[src/rtl/acc_cpu_pkg.sv]
// Shared types and constants for the accumulator CPU: opcodes, FSM states,
// the JMP operand pattern that halts the machine, and a memory-op decoder.
package acc_cpu_pkg;

  typedef enum logic [2:0] {
    OP_AND  = 3'b000,
    OP_NOT  = 3'b001,
    OP_ADD  = 3'b010,
    OP_SHFT = 3'b011,
    OP_LD   = 3'b100,
    OP_ST   = 3'b101,
    OP_CMP  = 3'b110,
    OP_JMP  = 3'b111
  } opcode_e;

  typedef enum logic [1:0] {
    IDLE  = 2'b00,
    FETCH = 2'b01,
    EXEC  = 2'b10,
    HALT  = 2'b11
  } state_e;

  // A JMP whose operand is all ones halts; only the low ADDR_W bits are compared.
  localparam logic [31:0] HALT_OPERAND = 32'hFFFF_FFFF;

  // Opcodes that spend their EXEC cycle(s) on a memory access at the operand address.
  function automatic logic isMemOp(input opcode_e op);
    return (op == OP_AND) || (op == OP_ADD) || (op == OP_LD) ||
           (op == OP_ST)  || (op == OP_CMP);
  endfunction

endpackage

[src/rtl/acc_cpu_alu.sv]
// Combinational datapath for the accumulator CPU: AND, NOT, ADD, SHFT and the
// unsigned compare that feeds the flags.
// Build option: define ACC_CPU_SAT_ADD_EN to make ADD saturate to all ones on
// unsigned carry-out instead of wrapping.
module acc_cpu_alu
  import acc_cpu_pkg::*;
#(
  parameter int DATA_W = 8,
  parameter int ADDR_W = 5
) (
  input  opcode_e             op_i,
  input  logic [DATA_W-1:0]   acc_i,
  input  logic [DATA_W-1:0]   data_i,
  input  logic [ADDR_W-1:0]   operand_i,
  output logic [DATA_W-1:0]   result_o,
  output logic                gt_o,
  output logic                lt_o
);

  localparam int SH_W = $clog2(DATA_W);

  logic [DATA_W-1:0] addResult;
  logic [DATA_W-1:0] shiftResult;
  logic [SH_W-1:0]   shiftAmt;
  logic              shiftLeft;
  logic              shiftArith;

  assign shiftLeft  = operand_i[ADDR_W-1];
  assign shiftArith = operand_i[ADDR_W-2];
  assign shiftAmt   = operand_i[SH_W-1:0];

`ifdef ACC_CPU_SAT_ADD_EN
  logic [DATA_W:0] sumFull;
  assign sumFull   = {1'b0, acc_i} + {1'b0, data_i};
  assign addResult = sumFull[DATA_W] ? {DATA_W{1'b1}} : sumFull[DATA_W-1:0];
`else
  assign addResult = acc_i + data_i;
`endif

  // Shifter: left is always logical; right shifts are logical or sign-filling.
  always_comb begin
    if (shiftLeft) begin
      shiftResult = acc_i << shiftAmt;
    end else if (shiftArith) begin
      shiftResult = $signed(acc_i) >>> shiftAmt;
    end else begin
      shiftResult = acc_i >> shiftAmt;
    end
  end

  // Result select; opcodes the ALU does not handle pass the accumulator through.
  always_comb begin
    result_o = acc_i;
    case (op_i)
      OP_AND:  result_o = acc_i & data_i;
      OP_NOT:  result_o = ~acc_i;
      OP_ADD:  result_o = addResult;
      OP_SHFT: result_o = shiftResult;
      default: result_o = acc_i;
    endcase
  end

  assign gt_o = (acc_i > data_i);
  assign lt_o = (acc_i < data_i);

endmodule

[src/rtl/acc_cpu.sv]
// Accumulator CPU top: IDLE/FETCH/EXEC/HALT sequencer, pc, IR, accumulator and
// compare flags, with a req/rdy memory port shared by fetch and data accesses.
// Build option: ACC_CPU_SAT_ADD_EN (saturating ADD, implemented in acc_cpu_alu).
module acc_cpu
  import acc_cpu_pkg::*;
#(
  parameter int DATA_W = 8,
  parameter int ADDR_W = 5
) (
  input  logic              clk,
  input  logic              rst,
  input  logic              start,
  output logic              halt,
  output logic              busy,
  output logic              mem_req,
  output logic              mem_we,
  output logic [ADDR_W-1:0] mem_addr,
  output logic [DATA_W-1:0] mem_wdata,
  input  logic [DATA_W-1:0] mem_rdata,
  input  logic              mem_rdy,
  output logic              flag_p,
  output logic              flag_n
);

  localparam int OFF_W = ADDR_W - 2;

  state_e            state_q, state_d;
  logic [ADDR_W-1:0] pc_q, pc_d;
  logic [DATA_W-1:0] ir_q, ir_d;
  logic [DATA_W-1:0] acc_q, acc_d;
  logic              flagP_q, flagP_d;
  logic              flagN_q, flagN_d;

  opcode_e           opcode;
  logic [ADDR_W-1:0] operand;
  logic [ADDR_W-1:0] jmpOffset;
  logic              jmpHalt;
  logic              jmpTaken;
  logic              execDone;
  logic [DATA_W-1:0] aluResult;
  logic              aluGt;
  logic              aluLt;

  assign opcode    = opcode_e'(ir_q[DATA_W-1 -: 3]);
  assign operand   = ir_q[ADDR_W-1:0];
  assign jmpOffset = {{2{operand[OFF_W-1]}}, operand[OFF_W-1:0]};
  assign jmpHalt   = (operand == HALT_OPERAND[ADDR_W-1:0]);
  assign jmpTaken  = (operand[ADDR_W-1:ADDR_W-2] == 2'b11) ||
                     ({flagN_q, flagP_q} == operand[ADDR_W-1:ADDR_W-2]);

  acc_cpu_alu #(
    .DATA_W (DATA_W),
    .ADDR_W (ADDR_W)
  ) u_alu (
    .op_i      (opcode),
    .acc_i     (acc_q),
    .data_i    (mem_rdata),
    .operand_i (operand),
    .result_o  (aluResult),
    .gt_o      (aluGt),
    .lt_o      (aluLt)
  );

  // Architectural state; reset abandons any pending access immediately.
  always_ff @(posedge clk or posedge rst) begin
    if (rst) begin
      state_q <= IDLE;
      pc_q    <= '0;
      ir_q    <= '0;
      acc_q   <= '0;
      flagP_q <= 1'b0;
      flagN_q <= 1'b0;
    end else begin
      state_q <= state_d;
      pc_q    <= pc_d;
      ir_q    <= ir_d;
      acc_q   <= acc_d;
      flagP_q <= flagP_d;
      flagN_q <= flagN_d;
    end
  end

  // Sequencer and memory port. Port outputs derive only from registered state,
  // so they hold steady while an access waits for mem_rdy.
  always_comb begin
    state_d   = state_q;
    pc_d      = pc_q;
    ir_d      = ir_q;
    acc_d     = acc_q;
    flagP_d   = flagP_q;
    flagN_d   = flagN_q;
    mem_req   = 1'b0;
    mem_we    = 1'b0;
    mem_addr  = '0;
    mem_wdata = '0;
    execDone  = 1'b0;
    case (state_q)
      IDLE: begin
        if (start) begin
          state_d = FETCH;
        end
      end
      FETCH: begin
        mem_req  = 1'b1;
        mem_addr = pc_q;
        if (mem_rdy) begin
          ir_d    = mem_rdata;
          pc_d    = pc_q + ADDR_W'(1);
          state_d = EXEC;
        end
      end
      EXEC: begin
        if (isMemOp(opcode)) begin
          mem_req  = 1'b1;
          mem_addr = operand;
          if (opcode == OP_ST) begin
            mem_we    = 1'b1;
            mem_wdata = acc_q;
          end
          execDone = mem_rdy;
        end else begin
          execDone = 1'b1;
        end
        if (execDone) begin
          case (opcode)
            OP_AND, OP_NOT, OP_ADD, OP_SHFT: acc_d = aluResult;
            OP_LD: acc_d = mem_rdata;
            OP_CMP: begin
              flagP_d = aluGt;
              flagN_d = aluLt;
            end
            OP_JMP: begin
              if (!jmpHalt && jmpTaken) begin
                pc_d = pc_q + jmpOffset;
              end
            end
            default: acc_d = acc_q;
          endcase
          if ((opcode == OP_JMP) && jmpHalt) begin
            state_d = HALT;
          end else if (start) begin
            state_d = FETCH;
          end else begin
            state_d = IDLE;
          end
        end
      end
      HALT: state_d = HALT;
      default: state_d = IDLE;
    endcase
  end

  assign halt   = (state_q == HALT);
  assign busy   = (state_q == FETCH) || (state_q == EXEC);
  assign flag_p = flagP_q;
  assign flag_n = flagN_q;

endmodule
[config.mk]
export PLATFORM = asap7
export DESIGN_NAME = acc_cpu
export DESIGN_NICKNAME = d
export VERILOG_FILES = /design/src/rtl/acc_cpu_pkg.sv /design/src/rtl/acc_cpu_alu.sv /design/src/rtl/acc_cpu.sv
export SDC_FILE = /design/constraint.sdc
export NUM_CORES = 1
export LEC_CHECK = 0
export ABC_AREA = 1
export BUFFER_PORTS_ARGS = -buffer_cell BUFx2_ASAP7_75t_R
export CORE_ASPECT_RATIO = 0.5
export CORE_MARGIN = 2
export CORE_UTILIZATION = 45
export CORNER = TC
export CTS_CLUSTER_SIZE = 14
export DETAILED_ROUTE_END_ITERATION = 7
export PLACE_DENSITY = 0.67
export SLEW_MARGIN = 20
export SYNTH_ARGS = -nofsm -noshare
export SYNTH_HDL_FRONTEND = slang
export SYNTH_SLANG_ARGS = --single-unit
[constraint.sdc]
# times in ps, capacitances in fF
create_clock -name clk -period 300 [get_ports clk]
set_input_delay 0 -clock clk [delete_from_list [all_inputs] [get_ports clk]]
set_output_delay 0 -clock clk [all_outputs]
set_load 1 [all_outputs]
==> metrics.cfg, run 1 <==
[grt]
grt_pass1_vias = 3441
gr-total-overflow = 0
grt_max_degree = 26
grt.total_usage_pct = 6.95
grt_pass1_wl_um = 1850

[worst_setup_path]
slowest_delay_ps = 68
path_buf_inv = 2
path_max_fanout = 4
startpoint_type = register
crit_path_end_kind = register
crit_type = reg -> reg
critPathTopFamily = flip-flops
required_ps = 343
cpMaxStageDelayCell = DFFASRHQNx1
worstPathArrival_ps = 349
worstPathCellList = INVx2 -> NOR2x2 -> NAND2x2 -> NAND2x2 -> FAx1 -> BUFx3 -> FAx1 -> XNOR2x2 -> NAND2x2 -> XOR2x1
cp_common_cell = NAND2x2

[floorplan]
design.die.area_sq_um = 209
die_y_um = 11.3
design.core.area_sq_um = 102
num_io_pins = 31
start_util_pct = 46.8
die_width_um = 18.5
rows = 26

[timing]
setup_tns_ps = -12.9
slew_viol_final = 0
finalSetupViolations = 3
timing.final.crit_share_pct = 102
timing.final.ws_setup_ps = -6.13
fin_crit_ps = 306
hold_viol = 0
max_freq_mhz = 3270
grt_setup_unrepaired = true
whs_ps = 0.301
finalClockSkew_ps = 3.46
max_slew_margin_pct = 24.4
tightest_slew_ps = 242

[yosys]
synth.avg_cell_area_sq_um = 0.116
synthFlopType = DFFASRHQNx1
synth_cells = 411
synth.top_cells.by_area = DFFASRHQNx1, OAI21x1, NAND2x1
synth.yosys.seq_area_share_pct = 20.0
synth_top_cell_by_area = DFFASRHQNx1
ys_types = 39
ys_ff_latch = 25
yosys_warnings = 1
synth_top_area_share_pct = 20.0
syn_area_sq_um = 47.5
async_reset_ff_share_pct = 100

[clocking]
insertion_delay_ps = 59
numCtsBuffers = 3
clock_sinks = 25
cts-root-buf = BUFx4
h-tree-depth = 1
clockBufferDepth = 2
cts.reportedPaths.clkPinSlew_ps = 33
tritoncts = built

[route]
drt_iter0_drc = 83
drc_errors = 0
routed_via_density = 7.11
vias = 3965
wire_per_inst_um = 2.13
drt_wl_total_um = 1190
antenna_left = 0
firstDrtPassIters = 4

[finish]
diodes = 0
drive_above_1_share_pct = 33.8
nets = 522
area_growth_pct = 17.6

[outcome]
violations = negative setup slack
status = complete, but fails checks

[pwr]
vdd.ir_drop.worst_mv = 4.86
power_density_mw_per_mm2 = 25200
power_leakage_nw = 42.4

[placed_design]
place.gp.congestion = 0.592
port_buffers = 30
dp_hpwl_um = 957

[hold_path]
min_path_type = in -> reg

[job]
maxCapViolCount = 0

## cells in the mapped netlist, drive strengths merged (7+ instances only)
master,number
INV,56
NAND2,48
OAI21,47
NOR2,45
AOI21,32
AO21,30
DFFASRHQN,25
BUF,21
OA21,16
AND2,15
AND3,15
XOR2,12
OR3,10
XNOR2,7
## registers in the layout, summed over array words and instances (netlist names)
name / count
pc_q: 5
ir_q: 8
acc_q: 8
flag_p: 1
flag_n: 1
state_q: 2
## routing by layer
metal | up-vias | GRT usage [%] | part of all wire [%] | wire, um
M1 | 1507 | - | - | -
M2 | 2159 | 18.2 | 41 | 489
M3 | 281 | 12.2 | 44 | 519
M4 | 18 | 2.27 | 13 | 156
M5 | 0 | 0.900 | 1.8 | 21
M6 | 0 | 0 | 0 | 0
M7 | - | 0 | 0 | 0
## logic make-up after synthesis
family	synth area share (%)
and+or+nand+nor	28.6
AOI/OAI and AO/OA	32.9
buffers and inverters	10.4
DFF	20.0
xor gates and xnor gates	6.51
adders and majority gates	1.57
other	0.0921
## worst paths after layout
path	endpoint	start	cells after the start	slack [ps]
worst max-delay path	pc_q[3]	state_q[0]	10	-6
worst min register to register	pc_q[0]	pc_q[0]	1	61
worst max register to register	pc_q[3]	state_q[0]	10	-6
max in group asynchronous	ir_q[4]	rst	3	246
worst min-delay path	acc_q[0]	mem_rdata[0]	5	0.3
min in group asynchronous	state_q[0]	rst	3	15
## power by group
part | internal [mW] | switching (mW) | total (mW)
Clock | 0.0208 | 0.0388 | 0.0596
Sequential | 0.167 | 0.0613 | 0.228
Combinational | 0.466 | 0.653 | 1.12
## worst min-delay path, stage by stage
cell	delay, ps
BUFx2	15
BUFx2	22
INVx1	12
AO21x1	20
OAI21x1	9
## cell type report
cell class | count | area, sq um
repair buffers | 88 | 7.09
tie cells | 25 | 1.09
clock buffers | 3 | 0.306
well taps | 52 | 1.52
fillers | 613 | 45.8
flip-flops and latches | 25 | 9.48
inverters | 56 | 2.89
clock inverters | 1 | 0.117
multi-input cells | 308 | 33.4
## cells in the final DEF (no fill, tap or decap), types with 2 or more instances in the layout
cell / netlist / routed
INVx2: 7 / 9
NOR2x1: 44 / 44
NAND2x1: 44 / 41
OA22x2: 3 / 3
BUFx6f: 1 / 2
AND2x2: 15 / 15
OAI22x1: 5 / 5
FAx1: 3 / 3
INVx6: 1 / 2
OA211x2: 2 / 2
XOR2x2: 9 / 9
BUFx3: 6 / 36
OAI21x1: 47 / 47
INVx1: 44 / 42
BUFx2: 12 / 50
XOR2x1: 3 / 3
AND3x1: 15 / 14
XNOR2x2: 7 / 7
AO21x1: 30 / 29
AOI22x1: 2 / 2
AOI21x1: 32 / 32
NAND2x2: 4 / 7
BUFx4: 0 / 3
AO32x1: 4 / 4
TIEHIx1: 1 / 25
OA21x2: 16 / 16
DFFASRHQNx1: 25 / 25
NAND3x1: 3 / 3
OR3x1: 10 / 10
INVx3: 3 / 3
NOR3x1: 3 / 3
## through the flow
step	area (sq um)	setup WS (ps)	power, mW	utilization, %	std cells
after global routing	55.8	-18.7	1.46	55.0	558
after floorplan	48.6	-29.9	1.13	-	435
final	55.8	-6.13	1.41	55.0	558
after CTS	55.6	-10.2	1.40	54.7	557
after global placement	53.5	-13.3	1.32	52.6	532
after detailed placement	53.5	-18.9	1.32	52.6	532
## what timing repair did
item | CTS | global route
endpoints found under the setup margin | 13 | 11
setup buffers | 1 | 1
pin swaps | 2 | 2
gates resized for setup | 4 | 2
endpoints found under the hold margin | 37 | 0
hold buffers | 20 | 0
No activity file was read; power rests on OpenSTA's default activity.
==> inputs of run 2 (changes only) <==
--- a/config.mk
+++ b/config.mk
@@ -5,7 +5,6 @@
 export SDC_FILE = /design/constraint.sdc
 export NUM_CORES = 1
 export LEC_CHECK = 0
-export ABC_AREA = 1
 export BUFFER_PORTS_ARGS = -buffer_cell BUFx2_ASAP7_75t_R
 export CORE_ASPECT_RATIO = 0.5
 export CORE_MARGIN = 2
@@ -13,6 +12,7 @@
 export CORNER = TC
 export CTS_CLUSTER_SIZE = 14
 export DETAILED_ROUTE_END_ITERATION = 7
+export HOLD_SLACK_MARGIN = 15.0
 export PLACE_DENSITY = 0.67
 export SLEW_MARGIN = 20
 export SYNTH_ARGS = -nofsm -noshare
==> metrics.cfg, run 2 <==
[finish]
fill_cells = 563
register_area_sq_um = 9.48
multiInputGateArea_sq_um = 31.6
final_cell_mix = BUFx3, BUFx2, AO21x1, OA21x2, INVx1
reg.largest.list = acc_q: 8 flops, ir_q: 8 flops, pc_q: 5 flops
diodes = 0
final_core_util_pct = 61.7
nets = 544
final_common_cell = BUFx3
area_growth_pct = 28.5
drive_above_1_share_pct = 52.3

[placed_design]
place.gp.congestion = 0.635
preCtsSetupSlack_ps = -36.3
dp_hpwl_um = 1030
port_buffers = 30

[route]
drt_iter0_drc = 147
vias = 4445
routed_via_density = 7.69
drt-m2-wl_um = 509
firstDrtPassIters = 4
dr_wl_m4_um = 216
wl_m3_um = 614
drt_wl_total_um = 1360
drc_errors = 0
wire_per_inst_um = 2.35
antenna_left = 0

[yosys]
synth.top_cells.by_area = DFFASRHQNx1, AO21x1, OA21x2
synthFlopType = DFFASRHQNx1
syn_area_sq_um = 46.2
synth_common_cells = AO21x1, NAND2x1, OA21x2
ys_ff_latch = 25
synth_top_cell_by_area = DFFASRHQNx1
synth_top_area_share_pct = 20.5
synth.avg_cell_area_sq_um = 0.120
synth.yosys.seq_area_share_pct = 20.5
async_reset_ff_share_pct = 100
yosys_warnings = 1
synth_most_common_cell = AO21x1
synth_cells = 386
ys_types = 46

[floorplan]
num_io_pins = 31
rows = 25
die_y_um = 11.2
die_width_um = 18.3
design.die.area_sq_um = 205
design.core.area_sq_um = 96.2
start_util_pct = 48.0

[grt]
grt_max_degree = 26
grt.total_usage_pct = 7.93
grt_pass1_wl_um = 2110
grt_pass1_vias = 4041
gr-total-overflow = 0

[worst_setup_path]
required_ps = 347
path_max_fanout = 4
cpMaxStageDelayCell = DFFASRHQNx1
startpoint_type = register
ff2ff_path_depth = 10
worstPathArrival_ps = 379
worstPathCellList = INVx5 -> AND2x4 -> FAx1 -> INVx1 -> MAJx2 -> MAJx2 -> XOR2x2 -> AO221x1 -> OA211x2 -> AO21x1
critPathLaunch = acc_q[0]
crit_path_end_kind = register
slowest_delay_ps = 77
cp_common_cell = MAJx2
reg2reg_slack_ps = -33
r2r_start = acc_q[0]
crit_type = reg -> reg
r2r_end = acc_q[4]

[timing]
fin_crit_ps = 333
timing.final.crit_share_pct = 111
grt_setup_unrepaired = true
finalClockSkew_ps = 4.45
finalSetupViolations = 19
max_slew_margin_pct = 25.7
hold_viol = 0
timing.final.ws_setup_ps = -32.8
tightest_slew_ps = 238
slew_viol_final = 0
whs_ps = 14.8
max_freq_mhz = 3000

[outcome]
status = complete, but fails checks
violations = negative setup slack

[hold_path]
min_path_type = in -> async

[clocking]
clock_sinks = 25
clockBufferDepth = 2
cts.reportedPaths.clkPinSlew_ps = 34
cts-root-buf = BUFx4
numCtsBuffers = 3
h-tree-depth = 1
insertion_delay_ps = 58
tritoncts = built

[pwr]
vdd.ir_drop.worst_mv = 1.64
finalPower_mw = 0.221
power_density_mw_per_mm2 = 3720
power_leakage_nw = 63.6

[job]
maxCapViolCount = 0

-- run 2: cell types whose count changed in the layout (fill, tap and decap cells not counted), sizes merged, moves of 17 or more --
cell | before | now
OA21 | 16 | 33
OA211 | 2 | 22
OAI21 | 47 | 3
NOR2 | 45 | 17
INV | 57 | 37
AOI21 | 32 | 1
BUF | 91 | 153
-- run 2: worst max-delay path, delay by kind of cell, from the launching register on --
family	cells	cell delay, ps
flops	1	77
xor+xnor	1	32
buf+inv	2	26
compound gates	3	69
simple gates	1	19
fa+ha+maj	3	96
-- run 2: per-stage QoR --
stage | area, sq um | cells | setup TNS [ps]
2_1_floorplan | 47.6 | 410 | -108
3_3_place_gp | 54.2 | 527 | -146
3_5_place_dp | 54.2 | 527 | -198
4_1_cts | 58.5 | 572 | -147
5_1_grt | 59.4 | 578 | -304
6_report | 59.4 | 578 | -148
-- run 2: per-layer routing --
metal | track usage, % | vias up | share of wire (%)
M4 | 2.77 | 20 | 16
M3 | 15.1 | 377 | 45
M7 | 0 | - | 0
M6 | 0 | 0 | 0
M1 | - | 1630 | -
M5 | 0.808 | 2 | 1.1
M2 | 19.4 | 2416 | 38
-- run 2: final cells by class --
| cell class | count | share of cell area (%) |
|---|---|---|
| Timing Repair Buffer | 150 | 22.9 |
| Multi-Input combinational cell | 288 | 53.2 |
| Inverter | 36 | 3.00 |
| Clock inverter | 1 | 0.147 |
| Clock buffer | 3 | 0.516 |
| Tap cell | 50 | 2.46 |
| Sequential cell | 25 | 16.0 |
| Tie cell | 25 | 1.84 |
-- run 2: where the power goes --
group | switching (mW) | total, mW | internal [mW]
clock network | 0.0383 | 0.0583 | 0.0201
logic | 0.0428 | 0.0861 | 0.0433
registers | 0.00242 | 0.0764 | 0.0740
-- run 2: logic make-up (layout without fill, tap and decap cells) --
logic type,count (synthesis),after routing,synth area share [%]
DFF,25,25,20.5
other,1,25,0.0947
buffers and inverters,72,190,12.2
AOI/OAI and AO/OA,137,137,33.3
xor gates and xnor gates,18,18,6.32
adders and majority gates,10,10,3.32
and+or+nand+nor,123,123,24.3
-- run 2: how the worst max path moves through the flow --
stage	end	slack (ps)	depth (start not counted)
after floorplan	acc_q[2]	-37	10
after global placement	acc_q[4]	-31	10
after detailed placement	acc_q[4]	-36	10
after CTS	acc_q[4]	-32	10
after global routing	acc_q[4]	-42	10
final	acc_q[4]	-33	10
-- run 2: repair_timing --
action                     4_1_cts  5_1_grt
hold buffers                    30        0
setup buffers                   11        7
pin swaps                       30       23
gates resized for setup         24        7
setup endpoints to repair       20       22
hold endpoints to repair        42        0
==> inputs of run 3 (changes only) <==
--- a/config.mk
+++ b/config.mk
@@ -13,7 +13,8 @@
 export CTS_CLUSTER_SIZE = 14
 export DETAILED_ROUTE_END_ITERATION = 7
 export HOLD_SLACK_MARGIN = 15.0
-export PLACE_DENSITY = 0.67
+export MAX_ROUTING_LAYER = M5
+export PLACE_DENSITY = 0.78
 export SLEW_MARGIN = 20
 export SYNTH_ARGS = -nofsm -noshare
 export SYNTH_HDL_FRONTEND = slang
==> metrics.cfg, run 3 (synthesis gave the netlist of run 2 again) <==
[outcome]
status = complete, but fails checks
violations = negative setup slack

[clocking]
clockBufferDepth = 2
insertion_delay_ps = 58
tritoncts = built
clock_sinks = 25
numCtsBuffers = 3
cts.reportedPaths.clkPinSlew_ps = 32
cts-root-buf = BUFx4
h-tree-depth = 1

[finish]
final_cell_area_sq_um = 58.6
final_cell_mix = BUFx3, BUFx2, AO21x1, OA21x2, NAND2x1
area_growth_pct = 26.8
register_area_sq_um = 9.48
final_core_util_pct = 60.8
diodes = 0
final_cells = 577
drive_above_1_share_pct = 52.0
final_common_cell = BUFx3
fill_cells = 526
reg.largest.list = acc_q: 8 flops, ir_q: 8 flops, pc_q: 5 flops
multiInputGateArea_sq_um = 31.5
nets = 543

[pwr]
vdd.ir_drop.worst_mv = 1.81
power_leakage_nw = 60.7
power_density_mw_per_mm2 = 3760
switchingPower_mw = 0.0829
pwr-share-comb_pct = 39.5
pwr-share-clk_pct = 26.0
power.internal_mw = 0.138
swShare_pct = 37.6
seqPwrFrac_pct = 34.5

[worst_setup_path]
crit_type = reg -> reg
path_max_fanout = 4
startpoint_type = register
crit_path_end_kind = register
required_ps = 345
worstPathArrival_ps = 377

[timing]
hold_viol = 0
max_freq_mhz = 3010
tightest_slew_ps = 78.5
finalClockSkew_ps = 3.79
timing.final.ws_setup_ps = -31.8
grt_setup_unrepaired = true
fin_crit_ps = 332
finalSetupViolations = 14
slew_viol_final = 0
max_slew_margin_pct = 75.5
setup_tns_ps = -240
timing.final.crit_share_pct = 111

[route]
drt_iter0_drc = 154
drt-m2-wl_um = 478
wire_per_inst_um = 2.33
vias = 4492
firstDrtPassIters = 4
routed_via_density = 7.79
wl_m3_um = 591
antenna_left = 0
drt_wl_total_um = 1340
dr_wl_m4_um = 239
drc_errors = 0

[floorplan]
die_width_um = 18.3
design.die.area_sq_um = 205
num_io_pins = 31
design.core.area_sq_um = 96.2
rows = 25
die_y_um = 11.2
start_util_pct = 48.0

[grt]
gr-total-overflow = 0
grt_pass1_wl_um = 2030
grt_max_degree = 26
grt_pass1_vias = 3886
grt.total_usage_pct = 9.89

[job]
maxCapViolCount = 0

[placed_design]
port_buffers = 30
preCtsSetupSlack_ps = -31.3
dp_cells = 526
dp_hpwl_um = 976
place.gp.congestion = 0.730
post_dp_cell_area_sq_um = 53.7

[hold_path]
min_path_type = in -> reg

-- run 3: stage by stage --
stage	hold WS (ps)	power, mW
floorplan	10.7	0.135
global placement	37.9	0.150
CTS	15.0	0.216
finish	17.5	0.220
detailed placement	39.1	0.151
global route	17.8	0.226
-- run 3: worst paths after layout --
kind	slack, ps	start	end	cells past startpoint
max in group asynchronous	217	rst	ir_q[2]	7
min reg2reg	60	pc_q[4]	pc_q[4]	1
min	18	mem_rdata[4]	acc_q[4]	4
min in group asynchronous	21	rst	pc_q[3]	6
max reg2reg	-32	acc_q[0]	acc_q[4]	10
max	-32	acc_q[0]	acc_q[4]	10
-- run 3: critical path, stage by stage (launching register included) --
cell and delay (ps):
DFFASRHQNx1 77, INVx5 11, AND2x4 20, FAx1 38, INVx1 16, MAJx2 30, MAJx2 27, XOR2x2 32
AO221x1 26, OA211x2 27, AO21x1 16
-- run 3: repair_timing --
action / 4_1_cts / 5_1_grt
pin swaps: 22 / 15
setup endpoints to repair: 22 / 28
hold endpoints to repair: 44 / 26
resized for setup: 10 / 5
setup buffers: 7 / 2
hold buffers: 30 / 4
cloned: 1 / 1
-- run 3: cell type report --
type | count | area share, %
clock inverters | 1 | 0.149
well taps | 50 | 2.49
flip-flops and latches | 25 | 16.2
clock buffers | 3 | 0.523
repair buffers | 148 | 21.9
tie cells | 25 | 1.87
inverters | 36 | 3.09
multi-input cells | 289 | 53.8
-- run 3: per-layer routing --
metal	global-route usage [%]	up-vias	part of all wire (%)
M1	-	1631	-
M2	18.6	2372	36
M3	14.5	447	44
M4	2.21	42	18
M5	1.45	0	2.6
M6	-	0	0
M7	-	-	0
-- run 3: power groups by stage --
stage	Combinational, mW	Clock [mW]	Sequential [mW]
4_1_cts	0.0817	0.0575	0.0764
3_3_place_gp	0.0713	0	0.0789
5_1_grt	0.0900	0.0601	0.0761
6_report	0.0871	0.0573	0.0760
3_5_place_dp	0.0717	0	0.0789
2_1_floorplan	0.0572	0	0.0781
